### src/rtl/apb_master_arbiter.sv
// apb_master_arbiter: round-robin share of one APB master port between two
// requesters; runs IDLE/SETUP/ACCESS and returns rdata/err to the winner.
// Ports: clk, preset_n (sync active-low); reqN_valid/ready/write/addr/wdata
// (command in); rspN_valid/rdata/err (one-cycle completion out); APB master
// paddr/pwrite/psel/penable/pwdata out, pready/prdata/pslverr in.
// Optional: define AY_APB_TIMEOUT_EN to abort ACCESS after TIMEOUT_CYCLES waits.
module apb_master_arbiter #(
  parameter int ADDR_WIDTH     = 16,
  parameter int DATA_WIDTH     = 32,
  parameter int TIMEOUT_CYCLES = 16
) (
  input  logic                  clk,
  input  logic                  preset_n,
  input  logic                  req0_valid,
  output logic                  req0_ready,
  input  logic                  req0_write,
  input  logic [ADDR_WIDTH-1:0] req0_addr,
  input  logic [DATA_WIDTH-1:0] req0_wdata,
  input  logic                  req1_valid,
  output logic                  req1_ready,
  input  logic                  req1_write,
  input  logic [ADDR_WIDTH-1:0] req1_addr,
  input  logic [DATA_WIDTH-1:0] req1_wdata,
  output logic                  rsp0_valid,
  output logic [DATA_WIDTH-1:0] rsp0_rdata,
  output logic                  rsp0_err,
  output logic                  rsp1_valid,
  output logic [DATA_WIDTH-1:0] rsp1_rdata,
  output logic                  rsp1_err,
  output logic [ADDR_WIDTH-1:0] paddr,
  output logic                  pwrite,
  output logic                  psel,
  output logic                  penable,
  output logic [DATA_WIDTH-1:0] pwdata,
  input  logic                  pready,
  input  logic [DATA_WIDTH-1:0] prdata,
  input  logic                  pslverr
);

  typedef enum logic [1:0] {
    IDLE,
    SETUP,
    ACCESS
  } state_t;

  state_t                state;
  logic                  last_grant;
  logic                  owner;
  logic                  timeout;
  logic                  done;
  logic                  arb_pt;
  logic                  grant0;
  logic                  grant1;
  logic [DATA_WIDTH-1:0] rsp_data;
  logic                  rsp_err;

  // Both valid: the requester that did not win last time goes next.
  always_comb begin
    done     = (state == ACCESS) && (pready || timeout);
    arb_pt   = preset_n && ((state == IDLE) || done);
    grant0   = arb_pt && req0_valid && (!req1_valid || last_grant);
    grant1   = arb_pt && req1_valid && (!req0_valid || !last_grant);
    rsp_data = (pwrite || timeout) ? '0 : prdata;
    rsp_err  = pslverr || timeout;
  end

  assign req0_ready = grant0;
  assign req1_ready = grant1;

`ifdef AY_APB_TIMEOUT_EN
  localparam int CW = $clog2(TIMEOUT_CYCLES + 1);
  logic [CW-1:0] cnt;

  assign timeout = (state == ACCESS) && (cnt == CW'(TIMEOUT_CYCLES));

  always_ff @(posedge clk) begin
    if (!preset_n) begin
      cnt <= '0;
    end else if (grant0 || grant1) begin
      cnt <= '0;
    end else if (state == ACCESS && !pready && !timeout) begin
      cnt <= cnt + CW'(1);
    end
  end
`else
  logic unused_timeout;
  assign timeout        = 1'b0;
  assign unused_timeout = (TIMEOUT_CYCLES != 0);
`endif

  always_ff @(posedge clk) begin
    if (!preset_n) begin
      state      <= IDLE;
      last_grant <= 1'b1;
      owner      <= 1'b0;
      psel       <= 1'b0;
      penable    <= 1'b0;
      paddr      <= '0;
      pwrite     <= 1'b0;
      pwdata     <= '0;
      rsp0_valid <= 1'b0;
      rsp0_rdata <= '0;
      rsp0_err   <= 1'b0;
      rsp1_valid <= 1'b0;
      rsp1_rdata <= '0;
      rsp1_err   <= 1'b0;
    end else begin
      rsp0_valid <= 1'b0;
      rsp0_rdata <= '0;
      rsp0_err   <= 1'b0;
      rsp1_valid <= 1'b0;
      rsp1_rdata <= '0;
      rsp1_err   <= 1'b0;
      if (done) begin
        if (!owner) begin
          rsp0_valid <= 1'b1;
          rsp0_rdata <= rsp_data;
          rsp0_err   <= rsp_err;
        end else begin
          rsp1_valid <= 1'b1;
          rsp1_rdata <= rsp_data;
          rsp1_err   <= rsp_err;
        end
      end
      // A grant at completion keeps psel high for a back-to-back SETUP.
      if (grant0 || grant1) begin
        state      <= SETUP;
        psel       <= 1'b1;
        penable    <= 1'b0;
        owner      <= grant1;
        last_grant <= grant1;
        paddr      <= grant1 ? req1_addr  : req0_addr;
        pwrite     <= grant1 ? req1_write : req0_write;
        pwdata     <= grant1 ? req1_wdata : req0_wdata;
      end else begin
        unique case (state)
          SETUP: begin
            state   <= ACCESS;
            penable <= 1'b1;
          end
          ACCESS: begin
            if (done) begin
              state   <= IDLE;
              psel    <= 1'b0;
              penable <= 1'b0;
            end
          end
          default: ;
        endcase
      end
    end
  end

endmodule
### config.mk
export PLATFORM = ihp-sg13g2
export DESIGN_NAME = apb_master_arbiter
export DESIGN_NICKNAME = d
export VERILOG_FILES = /design/src/rtl/apb_master_arbiter.sv
export SDC_FILE = /design/constraint.sdc
export NUM_CORES = 1
export LEC_CHECK = 0
export BUFFER_PORTS_ARGS = -buffer_cell sg13g2_buf_2
export CAP_MARGIN = 20
export CORE_UTILIZATION = 51
export DETAILED_ROUTE_END_ITERATION = 10
export PLACE_DENSITY = 0.86
export SLEW_MARGIN = 20
export SYNTH_ARGS = -nofsm -noshare
export SYNTH_HDL_FRONTEND = slang
export SYNTH_SLANG_ARGS = --single-unit
### constraint.sdc
create_clock -name clk -period 2.5 [get_ports clk]
set_input_delay 0.375 -clock clk [delete_from_list [all_inputs] [get_ports clk]]
set_output_delay 0.375 -clock clk [all_outputs]
set_load 0.03 [all_outputs]
== Yosys cells after proc, flatten, opt, wreduce, memory -nomap -nowiden ==
Index checks and enable logic that the tools add are counted.

* Flip-flop bits (word level): 123
* Memories: 0
* Word-level logic and storage cells: 59
* Input port bits: 136
* Output and inout port bits: 121
* Latch bits: 0
* Memory bits (read-only): 0
* Bits in writable memories: 0

* Equal/unequal tests: 4
* Multiply operators: 0
* Divide/modulo/power cells: 0
* Order comparisons: 0
* Bitwise gates (word level): 2
* Add/subtract/negate cells: 0
* Reduce and logical (&&, ||, !) cells: 25
* Multiplexer cells: 13
* Shift-type cells: 0

{| class="wikitable"
|+ Operator list
! operator !! number
|-
| 32-bit two-way mux || 2
|-
| 16-bit two-way mux || 1
|-
| 2-bit AND reduction || 4
|-
| 1-bit two-way mux || 7
|-
| 1-bit logical AND || 6
|-
| 2-bit nonzero test || 3
|-
| 1-bit logical OR || 4
|-
| 2-bit one-hot mux with 2 select lines || 1
|-
| 1-bit zero test || 3
|-
| 3-bit by 2-bit inequality test with 1-bit output (second input constant) || 1
|-
| 3-bit AND reduction || 1
|-
| 3-bit nonzero test || 1
|-
| 3-bit OR reduction || 1
|-
| 2-bit by 1-bit == test with 1-bit output (second input constant) || 1
|-
| 2-bit == test (second input constant) || 1
|-
| 2-bit zero test || 1
|-
| 2-bit two-way mux || 1
|-
| 2-bit inequality test (second input constant) || 1
|-
| 1-bit inverter || 2
|-
| 1-bit one-hot mux with 2 select lines || 1
|-
| 2-bit OR reduction || 1
|}

== Logic depth before layout (Yosys ltp) ==
Gate-level depths: netlist (run 1).

* Word-level depth: 9
* Gate-level depth with buffers: 8
* Gate-level depth less buffers: 5

== Least setup slack after synthesis (run 1) ==
No wires, ideal clock.

* Path kind: input-to-output
* From: in preset_n
* To: out req1_ready
* Stages on the path: 6
* Buffers on the path: 3
* Slack: 1.218 ns
* Arrival: 0.907 ns
* Required time: 2.125 ns
* Cells stage by stage: buf_8 nor2b_2 nand4_1 buf_4 inv_8 buf_8

* Cells in the longest elaborated chain, start to end: 3

{| class="wikitable"
|+ Ends and longest elaborated chain
! what !! RTL line !! text
|-
| start, declared || 13 || <nowiki>input logic preset_n,</nowiki>
|-
| 1-bit logical AND || 60 || <nowiki>arb_pt = preset_n && ((state == IDLE) || done);</nowiki>
|-
| 1-bit logical AND (2 in a row) || 62 || <nowiki>grant1 = arb_pt && req1_valid && (!req0_valid || !last_grant);</nowiki>
|-
| end, declared || 20 || <nowiki>output logic req1_ready,</nowiki>
|}

No other way between the ends.

== Worst setup path in the final report (run 1) ==
* From: reg state[0]
* To: out req1_ready

* Cells in the longest elaborated chain, start to end: 6
* Elaborated cells between the ends (all ways): 7
* Those cells by class: eq/ne (1); reduce/logical (6)

{| class="wikitable"
|+ Ends and longest elaborated chain
! what !! RTL line !! text
|-
| start, declared || 46 || <nowiki>state_t state;</nowiki>
|-
| start signal, assigned || 93 || <nowiki>state <= IDLE;</nowiki>
|-
| start signal, assigned || 127 || <nowiki>state <= SETUP;</nowiki>
|-
| start signal, assigned || 138 || <nowiki>state <= ACCESS;</nowiki>
|-
| 2-bit == test || 59 || <nowiki>done = (state == ACCESS) && (pready || timeout);</nowiki>
|-
| 1-bit logical AND || 59 ||
|-
| 1-bit logical OR (*) || 60 ||
|-
| 1-bit logical AND (*) || 60 ||
|-
| 1-bit logical AND (*) (2 in a row) || 62 ||
|}

Mark *: on every way between the ends. The rest lies on a longest branch, timed or not.

==> flow_metrics.tcl, run 1 <==
set metrics [dict create \
    drt-total-wl_um 24500 \
    grt_use_total 0.114 \
    seq_area_um2 5980 \
    numPortBuffers 256 \
    antenna_found_initial 0 \
    p_int_w 0.00385 \
    wl_metal4_um 631 \
    layoutNonFillerInstCount 931 \
    ys_ff_latch 122 \
    cp_top_family "simple AND/OR/NAND/NOR gates" \
    holdBufCountCts 0 \
    dr.pass1.iters 4 \
    path_max_fanout 8 \
    layout-drive-gt1-share 0.333 \
    dp_cells 876 \
    crit_buf_inv 2 \
    clock_sinks 122 \
    violations "max-fanout violations" \
    cp.required_ns 2.12 \
    seqPwrFrac 0.585 \
    layout_setup_ws_ns 0.713 \
    grt-ovfl-total 0 \
    p_sw_frac 0.186 \
    num_rows 35 \
    fin_area_um2 13200 \
    slew_viol_final 0 \
    worstPathArrival_ns 1.41 \
    status "complete, but fails checks" \
    syn-instance-count 488 \
    slowest_stage "nand4_1" \
    period_share 0.715 \
    wl_metal2_um 13400 \
    power.switching_w 0.000878 \
    relSlewSlack 0.813 \
    cap_violations 0 \
    crit_type "reg2out" \
    fin_crit_ns 1.79 \
    fin_nets 1063 \
    clkPwrFrac 0.326 \
    final-hold-violation-count 0 \
    grt_pass1_vias 5018 \
    clock-root-buffer "buf_4" \
    cts_resized 0 \
    seq_area_frac_synth 0.653 \
    rsz0062_at_grt "false" \
    power.density_nw_per_um2 359 \
    drv_fanout 1 \
    worstSetupStartpointType "flop" \
    dr_total_vias 4732 \
    syn_avg_cell_area_um2 18.8 \
    grt_max_degree 17 \
    wl_metal3_um 10500 \
    syn_area_um2 9160 \
    fmax_mhz 560 \
    critPathMaxStageDelay_ns 0.43 \
    cp-end-kind "primary output" \
    drt-initial-drc-count 229 \
    die_width_um 169 \
    initial_core_util 0.519 \
    crit_chain "nor2b_2, nand4_1, inv_8, buf_2" \
    placed_cell_area_um2 12300 \
    grt_pass1_wl_um 36700 \
    die-height_um 169 \
    dpl.hpwl_um 19100 \
    ios 257 \
    clkTransAtPathRegs_ns 0.04 \
    worstSkewPairLatency_ns 0.42 \
    cts_setup_buffers 0 \
    postRouteAntennaNets 0 \
    area_growth_pct 43.9 \
    fin_tns_setup_ns 0 \
    netlist-cell-type-count 19 \
    numCtsBuffers 49 \
    antenna_cells 0 \
    multi_input_area_um2 2680 \
    setup_viol 0 \
    pre_cts_slack_ns 0.648 \
    clockBufferDepth 3 \
    max_slew.worst_pin.slew_ns 0.470 \
    clock_skew_ns 0.00663 \
    vias_per_cell 5.08 \
    die-area_um2 28600 \
    coreArea_um2 17700 \
    p_leak_nw 371 \
    routedWlPerCell_um 26.4 \
    tap_cells 0 \
    drc 0 \
    cts_tree "built" \
    routabilityCongestion 0.615 \
    htreeDepth 5 \
    yosysWarnings 1 \
    ir_drop_mv 6.84 \
    final.fill_count 782 \
    combPwrFrac 0.089 \
    holdCritPathClass "in2reg" \
]
per-layer routing:
layer	track usage	share of wire
Metal2	0.296	0.55
Metal5	0	0
Metal3	0.171	0.43
Metal4	0.00288	0.026
cells in the mapped netlist:
master	n	share of area
a21oi_1	101	0.10
and3_1	1	0.0014
buf_1	21	0.017
buf_2	10	0.0099
buf_4	1	0.0016
buf_8	8	0.021
dfrbpq_1	122	0.65
inv_1	6	0.0036
inv_8	1	0.0020
nand2_1	54	0.043
nand2b_1	36	0.036
nand3_1	3	0.0030
nand4_1	2	0.0024
nor2_1	68	0.054
nor2b_2	1	0.0014
o21ai_1	50	0.050
or2_1	1	0.00099
or3_1	1	0.0014
tiehi	1	0.00079
power by group through the flow:
stage / sequential (W) / combinational [W] / clock (W)
5_1_grt: 0.00277 / 0.000457 / 0.00166
4_1_cts: 0.00276 / 0.000414 / 0.00156
3_3_place_gp: 0.00279 / 0.000394 / 0
6_report: 0.00276 / 0.000421 / 0.00154
2_1_floorplan: 0.00285 / 0.000174 / 0
3_5_place_dp: 0.00279 / 0.000409 / 0
worst paths after layout:
path | cells after the start | startpoint | endpoint | slack (ns)
worst min register to register | 2 | psel$_SDFFE_PN0P_ | psel$_SDFFE_PN0P_ | 0.31
worst max-delay path | 4 | state[0]$_SDFFE_PN0P_ | req1_ready | 0.71
worst min-delay path | 3 | req0_addr[14] | paddr[14]$_SDFFE_PN0P_ | 0.12
worst max register to register | 8 | state[0]$_SDFFE_PN0P_ | pwdata[16]$_SDFFE_PN0P_ | 0.84
cell type report:
type / count / area share
Clock buffer: 49 / 0.0650
Clock inverter: 6 / 0.00248
Inverter: 7 / 0.00386
Multi-Input combinational cell: 318 / 0.203
Sequential cell: 122 / 0.454
Tie cell: 122 / 0.0672
Timing Repair Buffer: 307 / 0.205
registers in the layout (all words and copies together) (netlist names):
signal and flops:
penable 1, psel 1, pwrite 1, rsp1_valid 1
paddr 16, rsp1_err 1, last_grant 1, rsp0_err 1
rsp0_valid 1, pwdata 32, rsp1_rdata 32, owner 1
state 1, rsp0_rdata 32
worst register-to-register path: cells and delay by family (launching register included):
family | cells | stage delay, ns
buffers and inverters | 4 | 0.55
and+or+nand+nor | 2 | 0.54
DFF | 1 | 0.23
AOI/OAI and AO/OA | 2 | 0.20
stage by stage:
step	utilization	hold WS [ns]	total power, W
global placement	0.696	0.303	0.00318
detailed placement	0.696	0.305	0.00320
floorplan	-	0.293	0.00302
CTS	0.746	0.0989	0.00473
global route	0.746	0.0861	0.00488
finish	0.746	0.119	0.00473
cells in the final DEF (no fill, tap or decap):
cell type,synthesis,layout
dfrbpq_1,122,122
or3_1,1,1
inv_1,6,12
buf_2,10,259
nand4_1,2,2
nand2b_1,36,36
nor2b_2,1,1
nor2_1,68,68
nand2_1,54,54
buf_1,21,48
inv_8,1,1
a21oi_1,101,101
tiehi,1,122
o21ai_1,50,50
nand3_1,3,3
buf_8,8,16
or2_1,1,1
buf_4,1,33
and3_1,1,1
logic make-up (layout without fill, tap and decap cells):
kind of cell	Yosys count	count (layout)	synth area share
simple gates	167	167	0.143
compound gates	151	151	0.150
flops	122	122	0.653
buf+inv	47	369	0.0543
other cells	1	122	0.000792
No activity file was read; power rests on OpenSTA's default activity.
==> run 2, diff against run 1 <==
--- a/config.mk
+++ b/config.mk
@@ -7,9 +7,9 @@
 export LEC_CHECK = 0
 export BUFFER_PORTS_ARGS = -buffer_cell sg13g2_buf_2
 export CAP_MARGIN = 20
-export CORE_UTILIZATION = 51
+export CORE_UTILIZATION = 48
 export DETAILED_ROUTE_END_ITERATION = 10
-export PLACE_DENSITY = 0.86
+export PLACE_DENSITY = 0.81
 export SLEW_MARGIN = 20
 export SYNTH_ARGS = -nofsm -noshare
 export SYNTH_HDL_FRONTEND = slang
==> constraint.sdc (replaced) <==
create_clock -name clk -period 1.65 [get_ports clk]
set_input_delay 0.2475 -clock clk [delete_from_list [all_inputs] [get_ports clk]]
set_output_delay 0.2475 -clock clk [all_outputs]
set_load 0.03 [all_outputs]
==> run 2 against run 1 <==
The flow still finishes with violations (max-fanout violations). Die area increased by 4.9%. Critical path depth unchanged. Worst setup slack got worse by 0.60 ns. Final cell count increased by 9.0%. Routed wire length increased by 14%. Via count increased by 13%.
==> flow_metrics.tcl, run 2 (synthesis results as in run 1) <==
set metrics [dict create \
    status "complete, but fails checks" \
    violations "max-fanout violations" \
    cp.required_ns 1.40 \
    min_to "rsp1_rdata[4]$_SDFF_PN0_" \
    drt-initial-drc-count 210 \
    die_width_um 173 \
    layout-drive-gt1-share 0.307 \
    antenna_found_initial 0 \
    dr_total_vias 5360 \
    coreArea_um2 18700 \
    ios 257 \
    seqPwrFrac 0.573 \
    clkPwrFrac 0.322 \
    power.density_nw_per_um2 504 \
    slew_viol_final 0 \
    clkTransAtPathRegs_ns 0.04 \
    cts_resized 0 \
    grt_max_degree 17 \
    holdWs_ns 0.0266 \
    postRouteAntennaNets 0 \
    whs_path_depth 3 \
    cts_setup_buffers 0 \
    cp-end-kind "primary output" \
    critPathMaxStageDelay_ns 0.34 \
    grt_pass1_vias 5384 \
    fin_tns_setup_ns 0 \
    cts_tree "built" \
    clock_skew_ns 0.0152 \
    regToRegStartpoint "state[0]$_SDFFE_PN0P_" \
    clockBufferDepth 3 \
    slowest_stage "nand4_1" \
    numCtsBuffers 49 \
    fin_crit_ns 1.54 \
    fin_nets 1147 \
    final_common_cell "buf_2" \
    timing.rr.end "pwdata[28]$_SDFFE_PN0P_" \
    clock_sinks 122 \
    combPwrFrac 0.105 \
    tap_cells 0 \
    grt-ovfl-total 0 \
    initial_core_util 0.489 \
    worstHoldStart "prdata[4]" \
    worstRegToRegCells 7 \
    rsz0062_at_grt "false" \
    area_growth_pct 58.4 \
    top_regs "pwdata: 32 flops, rsp0_rdata: 32 flops, rsp1_rdata: 32 flops" \
    dpl.hpwl_um 18900 \
    p_leak_nw 392 \
    p_int_w 0.00593 \
    vias_per_cell 5.28 \
    htreeDepth 5 \
    die-area_um2 30000 \
    grt_pass1_wl_um 40700 \
    p_sw_frac 0.189 \
    cp_top_family "simple AND/OR/NAND/NOR gates" \
    numPortBuffers 256 \
    rrSetupSlack_ns 0.22 \
    ir_drop_mv 6.91 \
    holdCritPathClass "in2reg" \
    clock-root-buffer "buf_4" \
    worstSetupStartpointType "flop" \
    drv_fanout 1 \
    power.switching_w 0.00138 \
    crit_type "reg2out" \
    cap_violations 0 \
    routedWlPerCell_um 27.5 \
    fmax_mhz 650 \
    crit_buf_inv 2 \
    num_rows 36 \
    drc 0 \
    crit_chain "nor2b_2, nand4_1, inv_8, buf_2" \
    final-hold-violation-count 0 \
    path_max_fanout 7 \
    final_cell_mix "buf_2, dfrbpq_1, tiehi, a21oi_1, dlygate4sd3_1" \
    worstSkewPairLatency_ns 0.43 \
    max_slew.worst_pin.slew_ns 0.425 \
    period_share 0.933 \
    fin_util 0.774 \
    dr.pass1.iters 4 \
    setup_viol 0 \
    relSlewSlack 0.831 \
    routabilityCongestion 0.604 \
    worstPathArrival_ns 1.29 \
    antenna_cells 0 \
    grt_use_total 0.121 \
    die-height_um 173 \
    drt-total-wl_um 27900 \
]
## run 2: cell types whose count changed in the layout (fill, tap and decap cells not counted), sizes merged
cell | previous run | this run
buf | 356 | 361
dlygate4sd3 | 0 | 79
## run 2: routing by layer
| metal | share of wire | up-vias | GRT usage | wire length, um |
|---|---|---|---|---|
| Metal5 | 0.0026 | - | 0 | 72 |
| Metal1 | - | 2640 | - | - |
| Metal2 | 0.52 | 2483 | 0.317 | 14600 |
| Metal3 | 0.42 | 233 | 0.179 | 11600 |
| Metal4 | 0.057 | 4 | 0.00569 | 1580 |
## run 2: repair_timing
item                       CTS  global route
hold buffers                73             6
setup endpoints to repair    0             0
hold endpoints to repair   100             7
## run 2: metrics by stage
step	worst slack (ns)	power, W	instance area, um2	cells
final	0.111	0.00731	14500	1015
after global placement	0.168	0.00483	12300	881
after global routing	0.00238	0.00754	14500	1015
after floorplan	0.617	0.00458	10000	609
after CTS	0.0916	0.00726	14400	1009
after detailed placement	0.123	0.00485	12300	881
## run 2: final cells by class
cell class	count	area (um2)
Inverter	7	50.8
Multi-Input combinational cell	318	2680
Tie cell	122	885
Clock buffer	49	856
Timing Repair Buffer	391	4030
Fill cell	741	4240
Sequential cell	122	5980
Clock inverter	6	32.7
## run 2: worst register-to-register path, stage delays in order, from the launching register on
cell	delay [ns]
dfrbpq_1	0.22
nor2b_2	0.10
nand4_1	0.34
buf_1	0.23
buf_1	0.12
buf_1	0.15
nand2_1	0.08
a21oi_1	0.07
## run 2: how the worst max path moves through the flow
stage                               start                      end  depth (start not counted)
floorplan                        preset_n   paddr[10]$_SDFFE_PN0P_                          8
global placement                 preset_n  pwdata[29]$_SDFFE_PN0P_                          8
detailed placement               preset_n    paddr[0]$_SDFFE_PN0P_                          8
CTS                 state[0]$_SDFFE_PN0P_               req1_ready                          4
global route        state[0]$_SDFFE_PN0P_               req1_ready                          4
finish              state[0]$_SDFFE_PN0P_               req1_ready                          4
## run 2: power by group through the flow
stage / sequential [W] / combinational (W) / clock [W]
3_5_place_dp: 0.00423 / 0.000620 / 0
4_1_cts: 0.00419 / 0.000729 / 0.00234
2_1_floorplan: 0.00432 / 0.000263 / 0
5_1_grt: 0.00420 / 0.000825 / 0.00252
6_report: 0.00419 / 0.000770 / 0.00235
3_3_place_gp: 0.00423 / 0.000603 / 0
==> run 3, diff against run 2 <==
--- a/config.mk
+++ b/config.mk
@@ -5,10 +5,10 @@
 export SDC_FILE = /design/constraint.sdc
 export NUM_CORES = 1
 export LEC_CHECK = 0
-export BUFFER_PORTS_ARGS = -buffer_cell sg13g2_buf_2
 export CAP_MARGIN = 20
-export CORE_UTILIZATION = 48
+export CORE_UTILIZATION = 61
 export DETAILED_ROUTE_END_ITERATION = 10
+export DONT_BUFFER_PORTS = 1
 export PLACE_DENSITY = 0.81
 export SLEW_MARGIN = 20
 export SYNTH_ARGS = -nofsm -noshare
==> run 3 against run 2 <==
The run ends with max-fanout violations, negative setup slack unresolved. Hold slack got worse by 0.0086 ns. Fmax decreased by 7.9%. Via count decreased by 2.2%. Largest cell class unchanged.
==> flow_metrics.tcl, run 3 (synthesis results as in run 1) <==
set metrics [dict create \
    final-hold-violation-count 0 \
    numPortBuffers 0 \
    drt-initial-drc-count 434 \
    grt_use_total 0.153 \
    cap_violations 0 \
    antenna_cells 0 \
    clockBufferDepth 3 \
    die-height_um 158 \
    worstSetupStartpointType "flop" \
    grt-ovfl-total 0 \
    power.density_nw_per_um2 563 \
    htreeDepth 5 \
    die_width_um 158 \
    postRouteAntennaNets 0 \
    routedWlPerCell_um 38.3 \
    max_slew.worst_pin.slew_ns 0.373 \
    numCtsBuffers 49 \
    worstSkewPairLatency_ns 0.43 \
    layout_setup_ws_ns -0.0203 \
    area_growth_pct 43.2 \
    rrSetupSlack_ns -0.02 \
    dpl.hpwl_um 16000 \
    clkTransAtPathRegs_ns 0.04 \
    clock_skew_ns 0.0170 \
    cts_tree "built" \
    fmax_mhz 599 \
    clock-root-buffer "buf_4" \
    period_share 1.01 \
    dr_total_vias 5240 \
    fin_crit_ns 1.67 \
    p_leak_nw 232 \
    cp.required_ns 1.95 \
    drv_fanout 1 \
    tap_cells 0 \
    relSlewSlack 0.851 \
    final_cell_mix "dlygate4sd3_1, tiehi, dfrbpq_1, a21oi_1, nor2_1" \
    drt-total-wl_um 31200 \
    p_total_w 0.00739 \
    coreArea_um2 14700 \
    die-area_um2 24800 \
    status "complete, but fails checks" \
    final.fill_count 390 \
    holdCritPathClass "in2reg" \
    routabilityCongestion 0.582 \
    vias_per_cell 6.43 \
    cp-end-kind "flop" \
    grt_pass1_wl_um 40900 \
    fin_tns_setup_ns -0.0203 \
    clock_sinks 122 \
    drc 0 \
    dr.pass1.iters 5 \
    num_rows 32 \
    final_common_cell "dlygate4sd3_1" \
    grt_max_degree 52 \
    fin_nets 947 \
    ios 257 \
    path_max_fanout 7 \
    antenna_found_initial 0 \
    setup_viol 1 \
    grt_pass1_vias 4866 \
    initial_core_util 0.621 \
    ir_drop_mv 16.9 \
    violations "max-fanout violations, negative setup slack" \
    layout-drive-gt1-share 0.0810 \
    worstPathArrival_ns 1.97 \
    top_regs "pwdata: 32 flops, rsp0_rdata: 32 flops, rsp1_rdata: 32 flops" \
    crit_type "reg2reg" \
    slew_viol_final 0 \
]
[run 3: cell types whose count changed in the layout (fill, tap and decap cells not counted), sizes merged]
cell         before  now
buf             361  109
dlygate4sd3      79  131
[run 3: critical path, cell delays in order (launching register included)]
cell,delay [ns]
dfrbpq_2,0.22
nor2b_2,0.09
nand3_1,0.18
buf_1,0.20
buf_1,0.19
a21oi_1,0.16
a21oi_1,0.12
dlygate4sd3_1,0.41
[run 3: metal layers]
metal,GRT usage,up-vias,routed length [um]
Metal2,0.418,2524,15800
Metal5,0,-,77
Metal4,0.0201,17,3950
Metal3,0.201,447,11400
Metal1,-,2252,-
[run 3: repair_timing]
| item | in CTS | in global routing |
|---|---|---|
| hold endpoints to repair | 120 | 2 |
| setup buffers | 0 | 1 |
| pin swaps | 0 | 1 |
| gates resized for setup | 1 | 9 |
| hold buffers | 129 | 2 |
| endpoints found under the setup margin | 1 | 21 |
[run 3: final timing paths]
| path | startpoint | to | cells past startpoint |
|---|---|---|---|
| setup / recovery | state[0]$_SDFFE_PN0P_ | pwdata[22]$_SDFFE_PN0P_ | 7 |
| hold / removal | req1_wdata[30] | pwdata[30]$_SDFFE_PN0P_ | 2 |
| setup reg to reg | state[0]$_SDFFE_PN0P_ | pwdata[22]$_SDFFE_PN0P_ | 7 |
| hold reg to reg | owner$_SDFFE_PN0P_ | owner$_SDFFE_PN0P_ | 2 |
[run 3: metrics by stage]
step	hold WS (ns)	area, um2	cells	setup WS, ns	util
floorplan	0.293	10000	609	0.617	-
global placement	0.320	9990	620	0.300	0.678
detailed placement	0.313	9990	620	0.274	0.678
CTS	0.00157	13000	804	0.0103	0.881
global route	-0.00460	13100	815	-0.0660	0.889
finish	0.0180	13100	815	-0.0203	0.889
[run 3: final cells by class]
class	instances	area, um2	area share
clock buffers	49	856	0.0653
clock inverters	6	32.7	0.00249
inverters	7	50.8	0.00387
multi-input cells	318	2680	0.205
flip-flops and latches	122	5980	0.456
tie cells	122	885	0.0675
repair buffers	191	2630	0.200
[run 3: power breakdown]
part	switching, W	total [W]	internal (W)
logic	0.000320	0.000620	0.000299
registers	0.000175	0.00431	0.00414
clock network	0.00101	0.00246	0.00145
total	0.00150	0.00739	0.00589
